File: src/rtl/uart_rx.sv
// Oversampling UART receiver: 8 data bits LSB first, optional parity, one stop bit.
// Each bit is the majority of three mid-bit samples; good bytes are strobed out on Data_Valid.
module uart_rx (
  input  logic       CLK,
  input  logic       RST,
  input  logic       RX_IN,
  input  logic [5:0] Prescale,
  input  logic       PAR_EN,
  input  logic       PAR_TYP,
  output logic [7:0] P_DATA,
  output logic       Data_Valid,
  output logic       Parity_Error,
  output logic       Stop_Error
);

  localparam int unsigned DW = 8;
  localparam int unsigned PW = 6;
  localparam int unsigned TW = 5;
  localparam int unsigned BW = 3;

  typedef enum logic [2:0] {IDLE, START, DATA, PARITY, STOP} state_t;

  state_t        state, state_nxt;
  logic          sync1, rx_s;
  logic [TW-1:0] tick, tick_nxt;
  logic [TW-1:0] p_last, p_last_nxt, p_last_in;
  logic [TW-1:0] half;
  logic [BW-1:0] bit_cnt, bit_cnt_nxt;
  logic [2:0]    smp, smp_nxt;
  logic [DW-1:0] shift_reg, shift_nxt, p_data_nxt;
  logic          par_en_q, par_en_nxt, par_typ_q, par_typ_nxt;
  logic          par_err, par_err_nxt;
  logic          dv_nxt, pe_nxt, se_nxt;
  logic          maj, smp_tick, eval_tick, last_tick;

  // Two-flop synchronizer; idles high so reset never looks like a start bit
  always_ff @(posedge CLK) begin
    if (!RST) begin
      sync1 <= 1'b1;
      rx_s  <= 1'b1;
    end else begin
      sync1 <= RX_IN;
      rx_s  <= sync1;
    end
  end

  // Anything other than 16 or 32 falls back to x8 oversampling
  always_comb begin
    p_last_in = TW'(7);
    if (Prescale == PW'(16))      p_last_in = TW'(15);
    else if (Prescale == PW'(32)) p_last_in = TW'(31);
  end

  assign half      = (p_last >> 1) + TW'(1);
  assign smp_tick  = (tick == half - TW'(1)) || (tick == half) || (tick == half + TW'(1));
  assign eval_tick = (tick == half + TW'(2));
  assign last_tick = (tick == p_last);
  assign maj       = (smp[0] & smp[1]) | (smp[0] & smp[2]) | (smp[1] & smp[2]);

  always_ff @(posedge CLK) begin
    if (!RST) begin
      state        <= IDLE;
      tick         <= '0;
      p_last       <= TW'(7);
      bit_cnt      <= '0;
      smp          <= '0;
      shift_reg    <= '0;
      par_en_q     <= 1'b0;
      par_typ_q    <= 1'b0;
      par_err      <= 1'b0;
      P_DATA       <= '0;
      Data_Valid   <= 1'b0;
      Parity_Error <= 1'b0;
      Stop_Error   <= 1'b0;
    end else begin
      state        <= state_nxt;
      tick         <= tick_nxt;
      p_last       <= p_last_nxt;
      bit_cnt      <= bit_cnt_nxt;
      smp          <= smp_nxt;
      shift_reg    <= shift_nxt;
      par_en_q     <= par_en_nxt;
      par_typ_q    <= par_typ_nxt;
      par_err      <= par_err_nxt;
      P_DATA       <= p_data_nxt;
      Data_Valid   <= dv_nxt;
      Parity_Error <= pe_nxt;
      Stop_Error   <= se_nxt;
    end
  end

  always_comb begin
    state_nxt   = state;
    tick_nxt    = last_tick ? '0 : tick + TW'(1);
    p_last_nxt  = p_last;
    bit_cnt_nxt = bit_cnt;
    smp_nxt     = smp_tick ? {smp[1:0], rx_s} : smp;
    shift_nxt   = shift_reg;
    par_en_nxt  = par_en_q;
    par_typ_nxt = par_typ_q;
    par_err_nxt = par_err;
    p_data_nxt  = P_DATA;
    dv_nxt      = 1'b0;
    pe_nxt      = 1'b0;
    se_nxt      = 1'b0;

    case (state)
      IDLE: begin
        tick_nxt    = '0;
        bit_cnt_nxt = '0;
        // The cycle that sees the low line is tick 0 of the start bit
        if (!rx_s) begin
          state_nxt   = START;
          tick_nxt    = TW'(1);
          p_last_nxt  = p_last_in;
          par_en_nxt  = PAR_EN;
          par_typ_nxt = PAR_TYP;
          par_err_nxt = 1'b0;
        end
      end
      START: begin
        if (eval_tick && maj) begin
          state_nxt = IDLE;
          tick_nxt  = '0;
        end else if (last_tick) begin
          state_nxt = DATA;
        end
      end
      DATA: begin
        if (eval_tick) shift_nxt[bit_cnt] = maj;
        if (last_tick) begin
          bit_cnt_nxt = bit_cnt + BW'(1);
          if (bit_cnt == BW'(DW - 1)) state_nxt = par_en_q ? PARITY : STOP;
        end
      end
      PARITY: begin
        if (eval_tick) par_err_nxt = ((^shift_reg) ^ maj) != par_typ_q;
        if (last_tick) state_nxt = STOP;
      end
      STOP: begin
        // Leave mid-stop-bit so the next start edge has half a bit of margin
        if (eval_tick) begin
          state_nxt = IDLE;
          tick_nxt  = '0;
          if (!maj) begin
            se_nxt = 1'b1;
          end else if (par_err) begin
            pe_nxt = 1'b1;
          end else begin
            dv_nxt     = 1'b1;
            p_data_nxt = shift_reg;
          end
        end
      end
      default: state_nxt = IDLE;
    endcase
  end

endmodule

File: config.mk
export PLATFORM = asap7
export DESIGN_NAME = uart_rx
export DESIGN_NICKNAME = d
export VERILOG_FILES = /design/src/rtl/uart_rx.sv
export SDC_FILE = /design/constraint.sdc
export NUM_CORES = 1
export LEC_CHECK = 0
export ABC_AREA = 1
export BUFFER_PORTS_ARGS = -buffer_cell BUFx2_ASAP7_75t_R
export CAP_MARGIN = 5
export CORE_MARGIN = 1.2
export CORE_UTILIZATION = 48
export CORNER = BC
export CTS_CLUSTER_SIZE = 12
export DETAILED_ROUTE_END_ITERATION = 8
export PLACE_DENSITY = 0.79
export SLEW_MARGIN = 0
export SYNTH_ARGS = -nofsm -noshare
export SYNTH_HDL_FRONTEND = slang
export SYNTH_SLANG_ARGS = --single-unit
File: constraint.sdc
# times in ps, capacitances in fF
create_clock -name CLK -period 220 [get_ports CLK]
set_input_delay 22 -clock CLK [delete_from_list [all_inputs] [get_ports CLK]]
set_output_delay 22 -clock CLK [all_outputs]
set_load 0.5 [all_outputs]
=== After elaboration in Yosys (flattened, before gate mapping) ===
Index checks and enable logic that the tools add are counted.

* Bits in registers: 43
* Bits of input ports: 11
* Output and inout port bits: 11
* Word-level logic and storage cells: 94

* Add/sub/neg operators: 6
* Order comparisons: 2
* Equal/unequal tests: 20
* Mux-type cells: 27
* Bitwise gates (word level): 8
* Reductions and logical operators: 16

{| class="wikitable"
|+ Operator list
! cell !! number
|-
| $mux 3 || 9
|-
| $eq 5x5->1 || 5
|-
| $mux 5 || 5
|-
| $pmux 3 s5 || 1
|-
| $pmux 5 s3 || 1
|-
| $ne 2x2->1 const B || 6
|-
| $add 5x1->5 const B || 2
|-
| $bwmux 8 || 1
|-
| $reduce_and 4->1 || 2
|-
| $reduce_xor 8->1 || 1
|-
| $mux 1 || 7
|-
| $eq 3x2->1 const B || 2
|-
| $eq 3x3->1 const B || 2
|-
| $eq 6x5->1 const B || 1
|-
| $eq 6x6->1 const B || 1
|-
| $pmux 3 s2 || 1
|-
| $reduce_and 2->1 || 3
|-
| $reduce_and 3->1 || 2
|-
| $reduce_and 6->1 || 1
|-
| $add 4x1->5 const B || 1
|-
| $add 5x2->5 const B || 1
|-
| $sub 5x1->5 const B || 1
|-
| $lt 3x4->1 const B || 1
|-
| $reduce_bool 2->1 || 2
|-
| other kinds (14) || 20
|}

=== Depth between registers and ports, before layout ===
Gate-level depths: netlist of run 1.

* Depth in word-level cells: 7
* Depth in mapped cells: 11
* Gate-level depth less buffers: 11

=== Least setup slack after synthesis of run 1 ===
Ideal clock, no wire load.

* Kind: register -> register
* Start: register p_last[3]
* End: register P_DATA[3]
* Setup time: 15.0 ps
* Arrival time: 192.4 ps
* Required time: 205.0 ps
* Path slack: 12.6 ps
* Cell stages (with the launch flop): 9
* Path buffers: 0
* Clock period less this slack: 207.4 ps
* Cells stage by stage: DFFHQNx1 > INVx1 > NOR2x1 > AOI21x1 > NAND3x2 > NOR2x2 > NAND2x2 > OA21x2 > OA21x2

* Word-level cells in the longest chain between the ends: 4

{| class="wikitable"
|+ RTL lines
! element !! line !! source
|-
| from (decl) || 26 || <nowiki>logic [TW-1:0] p_last, p_last_nxt, p_last_in;</nowiki>
|-
| from (signal assigned) || 78 || <nowiki>p_last <= p_last_nxt;</nowiki>
|-
| $add 4x1->5 || 54 || <nowiki>assign half = (p_last >> 1) + TW'(1);</nowiki>
|-
| $add 5x2->5 || 56 || <nowiki>assign eval_tick = (tick == half + TW'(2));</nowiki>
|-
| $eq 5x5->1 || 56 ||
|-
| $reduce_and 4->1 (no line) || n/a ||
|-
| to (signal assigned) || 85 || <nowiki>P_DATA <= p_data_nxt;</nowiki>
|-
| to (decl) || 10 || <nowiki>output logic [7:0] P_DATA,</nowiki>
|}

Every way passes these cells.
A chain may end at the register's enable or synchronous reset.

=== Final worst setup path of run 1 ===
* Start: register p_last[4]
* End: register shift_reg[5]

* Word-level cells in the longest chain between the ends: 4

{| class="wikitable"
|+ RTL lines
! element !! line !! source
|-
| $add 4x1->5 || 54 ||
|-
| $add 5x2->5 || 56 ||
|-
| $eq 5x5->1 || 56 ||
|-
| $reduce_and 2->1 (no line) || n/a ||
|-
| to (signal assigned) || 81 || <nowiki>shift_reg <= shift_nxt;</nowiki>
|-
| to (decl) || 30 || <nowiki>logic [DW-1:0] shift_reg, shift_nxt, p_data_nxt;</nowiki>
|}

Every way passes these cells.

==> impl_results.rst, run 1 <==
.. list-table::
   :header-rows: 1

   * - Metric
     - Value
   * - Outcome
     - complete, no violations
   * - Arrival time of data at the critical path endpoint
     - 243 ps
   * - Post-place setup slack
     - 6.53 ps
   * - Dominant cell type by count on the critical path
     - NAND2x1_ASAP7_75t_R
   * - Later-pin clock latency in the skew report
     - 41 ps
   * - Die height
     - 10.7 um
   * - RSZ-0062 raised after global routing
     - no
   * - Std-Cell Core Area
     - 66.5 um2
   * - Number of remaining DRC errors
     - 0
   * - CTS buffer count
     - 5
   * - Period utilisation layout
     - 96.6%
   * - Delay of the slowest cell on the worst path
     - 59 ps
   * - Number of instances in the synthesized netlist
     - 264
   * - Syn Nets
     - 275
   * - Worst-path fanout max
     - 6
   * - Type of the worst setup path
     - reg2reg
   * - Vias after detailed routing
     - 2140
   * - Final critical path time including I/O delays and setup
     - 212 ps
   * - Count of port buffers added during placement
     - 21
   * - Global Route Usage Sum
     - 5.80%
   * - Average detailed-routed wire length per instance
     - 1.38 um
   * - Floorplan die area
     - 114 um2
   * - Fraction of final layout cells sized beyond drive strength 1
     - 32.0%
   * - Clock sinks
     - 40
   * - Detailed-route vias per instance
     - 5.94
   * - Hold Path Class
     - in2reg
   * - Max-slew violation total from the final report
     - 0
   * - Post-route cell area
     - 37.7 um2
   * - Filler Cells Inserted
     - 344
   * - Cell Pwr Density
     - 14800 nW/um2
   * - Wire length of the first global-routing pass
     - 871 um
   * - Post-synthesis area per instance
     - 0.125 um2
   * - Final cell count without fillers
     - 360
   * - TritonCTS clock tree
     - done
   * - Register area share after synthesis
     - 35.4%
   * - Residual antenna-violating net count after detailed routing
     - 0
   * - Number of warnings printed during yosys synthesis
     - 1
   * - Std-Cell Rows
     - 30
   * - Total overflow reported by the global router
     - 0
   * - Worst path setup slack after routing
     - 7.52 ps
   * - Hold violation total from the final report
     - 0
   * - Main synth FF type
     - DFFHQNx1_ASAP7_75t_R
   * - Tot Pwr
     - 0.560 mW
   * - Count of maximum capacitance violations
     - 0
   * - Crit. End Element
     - register
   * - Number of antenna repair diodes
     - 0
   * - Weighted congestion at the end of routability-driven global placement
     - 0.528
   * - Worst voltage drop across the vdd grid
     - 5.10 mV
   * - Number of detailed-routing iterations run before antenna repair
     - 2
   * - Post-CTS setup buffers
     - 0
   * - Post-DP HPWL
     - 403 um
   * - Clock tree skew after final layout
     - 4.22 ps
   * - Root buffer cell
     - BUFx2_ASAP7_75t_R
   * - Instance area at placement
     - 36.5 um2
   * - Seq cells post-synth
     - 40
   * - Startpoint type of the worst setup path
     - register
   * - Area growth from synthesis to final layout
     - 14.7%
   * - Drt first-iter violations
     - 13
   * - Setup-failing EPs final
     - 0
   * - Register area
     - 11.7 um2
   * - Overall die width
     - 10.7 um
   * - Setup TNS Final
     - 0 ps
   * - Pin count of the biggest net entering global routing
     - 18
   * - Number of I/O pins
     - 22
   * - Final worst hold slack
     - 4.19 ps
   * - Number of distinct library cells after synthesis
     - 32
   * - Standby leakage power
     - 23.9 nW
   * - Register clock-pin slew on the reported worst setup and hold paths
     - 31 ps
   * - Number of global-route vias before repair
     - 2036
   * - NumNets Final
     - 310
   * - Cell type of the slowest stage on the worst timing path
     - DFFHQNx2_ASAP7_75t_R
   * - Inst Count DP
     - 349
   * - Worst-margin pin slew
     - 116 ps
   * - H-tree levels
     - 2
   * - Peak Freq
     - 4710 MHz
   * - Cell Chain, Critical Path
     - XOR2x1 > NAND2x1 > NAND2x1 > NOR3x1 > NAND2x2 > BUFx3 > OR4x1 > AOI21x1
   * - Relative slew slack
     - 63.8%
   * - Footprint of the multi-input gates
     - 18.3 um2
   * - Number of buffers on the longest clock path
     - 2
   * - Effective utilization at floorplan
     - 49.5%
   * - Final cell utilization of the core
     - 56.8%
   * - Fraction of synthesis flops using an asynchronous set or reset pin
     - 0%
   * - Total Wirelength
     - 497 um
   * - Required time of the critical path
     - 250 ps
   * - Synthesized cell area
     - 32.9 um2
## repair_timing
| action | in CTS | in global routing |
|---|---|---|
| endpoints found under the hold margin | 3 | 0 |
| setup endpoints to repair | 0 | 10 |
| gates resized for setup | 0 | 3 |
| hold buffers | 3 | 0 |
## layer usage
| metal | GRT usage [%] | wire length (um) | up-vias | share of wire [%] |
|---|---|---|---|---|
| M4 | 2.26 | 45 | 9 | 9.1 |
| M3 | 11.4 | 237 | 75 | 48 |
| M1 | - | - | 916 | - |
| M7 | 0 | 0 | - | 0 |
| M2 | 13.1 | 205 | 1140 | 41 |
| M6 | 0 | 0 | 0 | 0 |
| M5 | 1.41 | 8 | 0 | 1.6 |
## cell usage after synthesis, types with 2 or more instances
| library cell | number | share of area [%] |
|---|---|---|
| AND2x2_ASAP7_75t_R | 8 | 2.1 |
| AND3x1_ASAP7_75t_R | 10 | 2.7 |
| AND4x1_ASAP7_75t_R | 2 | 0.62 |
| AO21x1_ASAP7_75t_R | 17 | 4.5 |
| AOI211x1_ASAP7_75t_R | 2 | 1.1 |
| AOI21x1_ASAP7_75t_R | 23 | 8.1 |
| BUFx2_ASAP7_75t_R | 4 | 0.89 |
| BUFx6f_ASAP7_75t_R | 2 | 0.89 |
| DFFHQNx1_ASAP7_75t_R | 40 | 35 |
| INVx1_ASAP7_75t_R | 48 | 6.4 |
| INVx2_ASAP7_75t_R | 2 | 0.35 |
| NAND2x1_ASAP7_75t_R | 21 | 5.6 |
| NAND2x2_ASAP7_75t_R | 5 | 2.2 |
| NAND3x1_ASAP7_75t_R | 3 | 1.5 |
| NOR2x1_ASAP7_75t_R | 19 | 5.0 |
| NOR2x2_ASAP7_75t_R | 2 | 0.89 |
| OA211x2_ASAP7_75t_R | 6 | 2.1 |
| OA21x2_ASAP7_75t_R | 11 | 3.4 |
| OAI21x1_ASAP7_75t_R | 8 | 2.8 |
| OR4x1_ASAP7_75t_R | 9 | 2.8 |
| XNOR2x2_ASAP7_75t_R | 2 | 0.97 |
| XOR2x2_ASAP7_75t_R | 10 | 4.9 |
## final cells by class
cell class	count	share of cell area [%]
Inverter	51	6.18
Multi-Input combinational cell	166	48.4
Clock buffer	6	2.12
Sequential cell	40	31.0
Clock inverter	2	0.502
Timing Repair Buffer	35	7.18
Tap cell	60	4.63
## where the power goes
group | leakage [nW] | switching, mW | internal, mW
combinational | 16.5 | 0.0395 | 0.0313
clock | 0.821 | 0.104 | 0.0988
sequential | 6.62 | 0.00589 | 0.280
total | 23.9 | 0.149 | 0.410
## worst paths after layout
| kind | slack, ps | start | depth (start not counted) | to |
|---|---|---|---|---|
| setup / recovery | 8 | p_last[4]$_SDFFE_PN0P_ | 8 | shift_reg[5]$_SDFFE_PN0P_ |
| hold / removal | 4 | PAR_EN | 3 | par_en_q$_SDFFE_PN0P_ |
| setup reg to reg | 8 | p_last[4]$_SDFFE_PN0P_ | 8 | shift_reg[5]$_SDFFE_PN0P_ |
| hold reg to reg | 32 | sync1$_SDFF_PN1_ | 1 | rx_s$_SDFF_PN1_ |
## placed cells by master (no fill, tap or decap), types with 2 or more instances in the layout
cell and n:
NAND2x1_ASAP7_75t_R 21, DFFHQNx2_ASAP7_75t_R 2, NAND2x2_ASAP7_75t_R 5, OR4x1_ASAP7_75t_R 9, NAND3x1_ASAP7_75t_R 3, INVx1_ASAP7_75t_R 47, INVx2_ASAP7_75t_R 3, OA21x2_ASAP7_75t_R 11
AND2x2_ASAP7_75t_R 8, AO21x1_ASAP7_75t_R 17, AND3x1_ASAP7_75t_R 10, AND4x1_ASAP7_75t_R 2, DFFHQNx1_ASAP7_75t_R 38, NOR2x2_ASAP7_75t_R 2, XNOR2x2_ASAP7_75t_R 2, OAI21x1_ASAP7_75t_R 8
AOI21x1_ASAP7_75t_R 23, AOI211x1_ASAP7_75t_R 2, NOR2x1_ASAP7_75t_R 19, BUFx2_ASAP7_75t_R 29, OA211x2_ASAP7_75t_R 6, BUFx3_ASAP7_75t_R 11, XOR2x2_ASAP7_75t_R 10
## critical path: cells and delay by family, from the launching register on
family / cells / cell delay, ps
xor gates and xnor gates: 1 / 27
AOI/OAI and AO/OA: 1 / 9
DFF: 1 / 59
buffers and inverters: 1 / 20
and+or+nand+nor: 5 / 84
## cells by family (layout without fill, tap and decap cells)
| logic type | Yosys count | count (layout) | share of synthesized area (%) |
|---|---|---|---|
| fa+ha+maj | 1 | 1 | 0.399 |
| buf+inv | 58 | 94 | 9.08 |
| flops | 40 | 40 | 35.4 |
| xor+xnor | 14 | 14 | 6.91 |
| compound gates | 69 | 69 | 23.2 |
| simple gates | 82 | 82 | 25.0 |
No activity file was read; power rests on OpenSTA's default activity.
==> inputs of run 2 (changes only) <==
- CORE_MARGIN: 1.2 -> unset
- CTS_BUF_LIST: unset -> BUFx4_ASAP7_75t_R BUFx8_ASAP7_75t_R
- PLACE_DENSITY: 0.79 -> 0.68
==> run 2 against run 1 <==
  * Final area shrank 0.31%
  * Combinational power rose by 3%
  * Critical path type unchanged
  * Largest cell class unchanged
  * Sequential power hardly changed
  * Sequential cell count is the same
  * Critical path depth stayed put
  * Die area down 7.3%
  * Clock-buffer cell count down 1
==> impl_results.rst, run 2 (synthesis results as in run 1) <==
.. list-table::
   :header-rows: 1

   * - Metric
     - Value
   * - TritonCTS clock tree
     - done (unchanged)
   * - Peak Freq
     - 4800 MHz (was 4710 MHz)
   * - M3 WL
     - 236 um (was 237 um)
   * - Outcome
     - complete, no violations (unchanged)
   * - Clock tree skew after final layout
     - 2.75 ps (was 4.22 ps)
   * - Register clock-pin slew on the reported worst setup and hold paths
     - 19 ps (was 31 ps)
   * - CTS buffer count
     - 5 (unchanged)
   * - Number of detailed-routing iterations run before antenna repair
     - 5 (was 2)
   * - Clock sinks
     - 40 (unchanged)
   * - Total overflow reported by the global router
     - 0 (unchanged)
   * - Amount of wire on M4 after detailed routing
     - 29 um (was 45 um)
   * - Crit. End Element
     - register (unchanged)
   * - Later-pin clock latency in the skew report
     - 43 ps (was 41 ps)
   * - Instance area at placement
     - 36.7 um2 (was 36.5 um2)
   * - CP top delay family
     - simple AND/OR/NAND/NOR gates (unchanged)
   * - Std-Cell Core Area
     - 66.5 um2 (unchanged)
   * - Cell Pwr Density
     - 13800 nW/um2 (was 14800 nW/um2)
   * - RSZ-0062 raised after global routing
     - no (unchanged)
   * - Arrival time of data at the critical path endpoint
     - 241 ps (was 243 ps)
   * - Weighted congestion at the end of routability-driven global placement
     - 0.513 (was 0.528)
   * - Setup-failing EPs final
     - 0 (unchanged)
   * - Hold Path Class
     - in2reg (unchanged)
   * - Type of the worst setup path
     - reg2reg (unchanged)
   * - Period utilisation layout
     - 94.8% (was 96.6%)
   * - Effective utilization at floorplan
     - 49.5% (unchanged)
   * - Count of port buffers added during placement
     - 21 (unchanged)
   * - Post-DP HPWL
     - 403 um (about the same)
   * - Total Wirelength
     - 506 um (was 497 um)
   * - Required time of the critical path
     - 253 ps (was 250 ps)
   * - Relative slew slack
     - 64.4% (was 63.8%)
   * - Area growth from synthesis to final layout
     - 14.3% (was 14.7%)
   * - Count of maximum capacitance violations
     - 0 (unchanged)
   * - Delay of the slowest cell on the worst path
     - 57 ps (was 59 ps)
   * - Filler Cells Inserted
     - 379 (was 344)
   * - Vias after detailed routing
     - 2131 (was 2140)
   * - Cell Chain, Critical Path
     - XOR2x1 > NAND2x1 > NAND2x1 > NOR3x1 > NAND2x2 > BUFx3 > OR4x1 > AOI21x1 (unchanged)
   * - NumNets Final
     - 312 (was 310)
   * - Number of remaining DRC errors
     - 0 (unchanged)
   * - Final cell utilization of the core
     - 56.6% (was 56.8%)
   * - M2 wire length
     - 234 um (was 205 um)
   * - Number of I/O pins
     - 22 (unchanged)
   * - Max-slew violation total from the final report
     - 0 (unchanged)
   * - Post-place setup slack
     - 8.00 ps (was 6.53 ps)
   * - H-tree levels
     - 2 (unchanged)
   * - Setup TNS Final
     - 0 ps (unchanged)
   * - Pin count of the biggest net entering global routing
     - 18 (unchanged)
   * - Number of global-route vias before repair
     - 2006 (was 2036)
   * - Worst-path fanout max
     - 6 (unchanged)
   * - Number of buffers on the longest clock path
     - 2 (unchanged)
   * - Highest routing layer actually used
     - M5 (unchanged)
   * - Fraction of final layout cells sized beyond drive strength 1
     - 31.8% (was 32.0%)
   * - Global Route Usage Sum
     - 6.29% (was 5.80%)
   * - Commonest cells after routing, fill and taps aside
     - INVx1_ASAP7_75t_R (48), DFFHQNx1_ASAP7_75t_R (39), BUFx2_ASAP7_75t_R (24) (was INVx1_ASAP7_75t_R (47), DFFHQNx1_ASAP7_75t_R (38), BUFx2_ASAP7_75t_R (29))
   * - Critical path buffer and inverter count
     - 1 (unchanged)
   * - Hold violation total from the final report
     - 0 (unchanged)
   * - Die height
     - 10.3 um (was 10.7 um)
   * - Cell type of the slowest stage on the worst timing path
     - DFFHQNx2_ASAP7_75t_R (unchanged)
   * - Detailed-route vias per instance
     - 5.89 (was 5.94)
   * - Residual antenna-violating net count after detailed routing
     - 0 (unchanged)
   * - Floorplan die area
     - 106 um2 (was 114 um2)
   * - Post-route cell area
     - 37.6 um2 (was 37.7 um2)
   * - Standby leakage power
     - 23.6 nW (was 23.9 nW)
   * - Dominant cell type by count on the critical path
     - NAND2x1_ASAP7_75t_R (unchanged)
   * - Worst path setup slack after routing
     - 11.5 ps (was 7.52 ps)
   * - Worst voltage drop across the vdd grid
     - 4.40 mV (was 5.10 mV)
   * - Worst-margin pin slew
     - 114 ps (was 116 ps)
   * - Number of antenna repair diodes
     - 0 (unchanged)
   * - Drt first-iter violations
     - 33 (was 13)
   * - Most common library cell in the layout ignoring fill and taps
     - INVx1_ASAP7_75t_R (unchanged)
   * - Startpoint type of the worst setup path
     - register (unchanged)
   * - Std-Cell Rows
     - 30 (unchanged)
   * - Overall die width
     - 10.3 um (was 10.7 um)
   * - Root buffer cell
     - BUFx4_ASAP7_75t_R (was BUFx2_ASAP7_75t_R)
   * - Average detailed-routed wire length per instance
     - 1.40 um (was 1.38 um)
   * - Wire length of the first global-routing pass
     - 897 um (was 871 um)
   * - Final critical path time including I/O delays and setup
     - 208 ps (was 212 ps)
## run 2: changes by cell type in the layout (fill, tap and decap cells not counted), sizes merged
cell and delta:
INV +1, BUF +1
## run 2: stage by stage
stage                     power, mW  hold slack, ps  cells
after global placement        0.368            30.8    351
after global routing          0.535            2.43    362
after floorplan               0.356            27.2    264
after CTS                     0.522            3.55    362
final                         0.519            3.54    362
after detailed placement      0.368            31.4    351
## run 2: final timing paths
| check | to | slack, ps | startpoint | cells past startpoint |
|---|---|---|---|---|
| setup / recovery | shift_reg[4]$_SDFFE_PN0P_ | 12 | p_last[4]$_SDFFE_PN0P_ | 8 |
| hold / removal | sync1$_SDFF_PN1_ | 4 | RX_IN | 3 |
| setup reg to reg | shift_reg[4]$_SDFFE_PN0P_ | 12 | p_last[4]$_SDFFE_PN0P_ | 8 |
| hold reg to reg | rx_s$_SDFF_PN1_ | 31 | sync1$_SDFF_PN1_ | 1 |
## run 2: tightest hold or removal path, delay by kind of cell
kind,cells,cell delay [ps]
buffers and inverters,2,22
and+or+nand+nor,1,15
## run 2: layer usage
metal / up-vias / global-route usage [%]
M1: 920 / -
M3: 68 / 12.2
M2: 1132 / 14.7
M5: 0 / 1.29
M4: 11 / 2.40
M7: - / 0
M6: 0 / 0
## run 2: layout make-up
class                      count  area, um2  area share, %
multi-input combinational    166       18.3           48.5
timing repair buffer          37       2.89           7.67
clock inverter                 3      0.219          0.581
sequential                    40       11.7           31.0
clock buffer                   5      0.510           1.36
tap                           60       1.75           4.65
inverter                      51       2.32           6.16
## run 2: repair_timing
action,in CTS,in global routing
endpoints found under the setup margin,0,4
resized for setup,0,1
setup buffers,0,0
hold buffers,3,0
endpoints found under the hold margin,3,0
## run 2: power breakdown
part           switching, mW  internal, mW
logic                 0.0400        0.0326
clock network         0.0994        0.0615
registers            0.00578         0.280
==> inputs of run 3 (changes only) <==
- BUFFER_PORTS_ARGS: -buffer_cell BUFx2_ASAP7_75t_R -> unset
- DONT_BUFFER_PORTS: unset -> 1
- PLACE_DENSITY: 0.68 -> 0.65
==> run 3 against run 2 <==
  * Sequential cell count is the same
  * Clock power is essentially flat
  * Combinational power shrank 4.5%
  * Power shrank 0.56%
  * Critical path depth grew 2
  * Sequential share of layout area grew 1.2 points
  * Clock-buffer cell count grew 1
  * Global-route usage shrank 0.24 points
  * Via count shrank 4.6%
  * Critical path type unchanged
==> impl_results.rst, run 3 (synthesis results as in run 1) <==
.. list-table::
   :header-rows: 1

   * - Metric
     - Value
   * - Outcome
     - complete, no violations (unchanged)
   * - Number of remaining DRC errors
     - 0 (unchanged)
   * - Reg-to-reg critical path startpoint
     - p_last[3]$_SDFFE_PN0P_ (was p_last[4]$_SDFFE_PN0P_)
   * - Max-slew violation total from the final report
     - 0 (unchanged)
   * - Effective utilization at floorplan
     - 49.5% (unchanged)
   * - Floorplan die area
     - 106 um2 (unchanged)
   * - Total overflow reported by the global router
     - 0 (unchanged)
   * - Worst hold start
     - RST (was RX_IN)
   * - Area growth from synthesis to final layout
     - 9.96% (was 14.3%)
   * - Drt first-iter violations
     - 27 (was 33)
   * - Most common library cell in the layout ignoring fill and taps
     - INVx1_ASAP7_75t_R (unchanged)
   * - Filler Cells Inserted
     - 353 (was 379)
   * - TritonCTS clock tree
     - done (unchanged)
   * - Number of antenna repair diodes
     - 0 (unchanged)
   * - Overall die width
     - 10.3 um (unchanged)
   * - Detailed-route vias per instance
     - 5.93 (was 5.89)
   * - Hold violation total from the final report
     - 0 (unchanged)
   * - Delay of the slowest cell on the worst path
     - 49 ps (was 57 ps)
   * - Relative slew slack
     - 65.4% (was 64.4%)
   * - Number of I/O pins
     - 22 (unchanged)
   * - RSZ-0062 raised after global routing
     - no (unchanged)
   * - Post-place setup slack
     - 4.59 ps (was 8.00 ps)
   * - Post-DP HPWL
     - 383 um (was 403 um)
   * - Clock tree skew after final layout
     - 2.74 ps (was 2.75 ps)
   * - Later-pin clock latency in the skew report
     - 42 ps (was 43 ps)
   * - Weighted congestion at the end of routability-driven global placement
     - 0.533 (was 0.513)
   * - Residual antenna-violating net count after detailed routing
     - 0 (unchanged)
   * - Footprint of the multi-input gates
     - 18.3 um2 (unchanged)
   * - Inst Count DP
     - 326 (was 351)
   * - Final cell count without fillers
     - 343 (was 362)
   * - Amount of wire on M4 after detailed routing
     - 28 um (was 29 um)
   * - Wire length of the first global-routing pass
     - 854 um (was 897 um)
   * - Setup-failing EPs final
     - 0 (unchanged)
   * - Required time of the critical path
     - 253 ps (about the same)
   * - Count of port buffers added during placement
     - 0 (was 21)
   * - Startpoint of the most critical setup path
     - p_last[3]$_SDFFE_PN0P_ (was p_last[4]$_SDFFE_PN0P_)
   * - Worst-path fanout max
     - 9 (was 6)
   * - Period utilisation layout
     - 95.7% (was 94.8%)
   * - Average detailed-routed wire length per instance
     - 1.41 um (was 1.40 um)
   * - Clock sinks
     - 40 (unchanged)
   * - Worst-margin pin slew
     - 111 ps (was 114 ps)
   * - Peak Freq
     - 4750 MHz (was 4800 MHz)
   * - NumNets Final
     - 293 (was 312)
   * - Worst voltage drop across the vdd grid
     - 4.08 mV (was 4.40 mV)
   * - Vias after detailed routing
     - 2033 (was 2131)
   * - H-tree levels
     - 2 (unchanged)
   * - Number of detailed-routing iterations run before antenna repair
     - 2 (was 5)
   * - Fraction of final layout cells sized beyond drive strength 1
     - 27.2% (was 31.8%)
   * - Worst path setup slack after routing
     - 9.53 ps (was 11.5 ps)
   * - CTS buffer count
     - 5 (unchanged)
   * - Number of global-route vias before repair
     - 1916 (was 2006)
   * - M2 wire length
     - 230 um (was 234 um)
   * - Std-Cell Core Area
     - 66.5 um2 (unchanged)
   * - Critical path buffer and inverter count
     - 2 (was 1)
   * - Arrival time of data at the critical path endpoint
     - 243 ps (was 241 ps)
   * - Post-CTS setup buffers
     - 0 (unchanged)
   * - Dominant cell type by count on the critical path
     - NAND2x1_ASAP7_75t_R (unchanged)
   * - Reg-to-reg slack, setup
     - 10 ps (was 12 ps)
   * - Count of maximum capacitance violations
     - 0 (unchanged)
   * - Cell Chain, Critical Path
     - INVx1 > BUFx3 > NAND2x1 > NAND2x1 > NOR3x1 > NAND2x2 > NOR2x2 > NAND2x1 > OAI21x1 > AOI21x1 (was XOR2x1 > NAND2x1 > NAND2x1 > NOR3x1 > NAND2x2 > BUFx3 > OR4x1 > AOI21x1)
   * - Final cell utilization of the core
     - 54.5% (was 56.6%)
   * - Total Wirelength
     - 485 um (was 506 um)
   * - Register clock-pin slew on the reported worst setup and hold paths
     - 18 ps (was 19 ps)
   * - Number of buffers on the longest clock path
     - 2 (unchanged)
   * - Die height
     - 10.3 um (unchanged)
   * - CP top delay family
     - simple AND/OR/NAND/NOR gates (unchanged)
   * - Std-Cell Rows
     - 30 (unchanged)
   * - Startpoint type of the worst setup path
     - register (unchanged)
   * - Type of the worst setup path
     - reg2reg (unchanged)
   * - Standby leakage power
     - 22.4 nW (was 23.6 nW)
   * - Root buffer cell
     - BUFx4_ASAP7_75t_R (unchanged)
   * - Final worst hold slack
     - 2.09 ps (was 3.54 ps)
   * - Crit. End Element
     - register (unchanged)
   * - Commonest cells after routing, fill and taps aside
     - INVx1_ASAP7_75t_R (48), DFFHQNx1_ASAP7_75t_R (39), AOI21x1_ASAP7_75t_R (23) (was INVx1_ASAP7_75t_R (48), DFFHQNx1_ASAP7_75t_R (39), BUFx2_ASAP7_75t_R (24))
   * - Cell Pwr Density
     - 14300 nW/um2 (was 13800 nW/um2)
   * - Cell type of the slowest stage on the worst timing path
     - DFFHQNx1_ASAP7_75t_R (was DFFHQNx2_ASAP7_75t_R)
   * - Setup TNS Final
     - 0 ps (unchanged)
   * - Pin count of the biggest net entering global routing
     - 18 (unchanged)
   * - Final critical path time including I/O delays and setup
     - 210 ps (was 208 ps)
   * - Highest routing layer actually used
     - M5 (unchanged)
   * - Hold Path Class
     - in2reg (unchanged)
   * - Register area
     - 11.7 um2 (unchanged)
   * - M3 WL
     - 218 um (was 236 um)
   * - Global Route Usage Sum
     - 6.05% (was 6.29%)
==> run 3: metal layers <==
| layer | up-vias | track usage, % |
|---|---|---|
| M2 | 1081 | 15.2 |
| M6 | 0 | 0 |
| M3 | 59 | 10.9 |
| M5 | 0 | 1.48 |
| M4 | 10 | 1.98 |
| M1 | 883 | - |
| M7 | - | 0 |
==> run 3: cell type report <==
type | instances | share of cell area (%)
sequential | 40 | 32.3
clock buffer | 6 | 1.69
tap | 60 | 4.83
clock inverter | 2 | 0.362
inverter | 51 | 6.40
multi-input combinational | 166 | 50.5
timing repair buffer | 18 | 3.99
==> run 3: worst paths after layout <==
check / end / cells after the start
setup reg to reg: shift_reg[3]$_SDFFE_PN0P_ / 10
hold reg to reg: rx_s$_SDFF_PN1_ / 1
hold / removal: rx_s$_SDFF_PN1_ / 2
setup / recovery: shift_reg[3]$_SDFFE_PN0P_ / 10
==> run 3: what timing repair did <==
item                       in CTS  in global routing
setup endpoints to repair       0                  1
hold endpoints to repair       19                  0
resized for setup               0                  1
hold buffers                    9                  0
==> run 3: through the flow <==
stage,power (mW),cell area [um2]
floorplan,0.356,32.9
global placement,0.361,34.8
detailed placement,0.361,34.8
CTS,0.520,36.2
finish,0.517,36.2
global route,0.530,36.2
==> run 3: power by group <==
part	total (mW)	switching, mW	internal [mW]
Clock	0.161	0.0915	0.0692
Sequential	0.287	0.00589	0.281
Combinational	0.0694	0.0386	0.0308
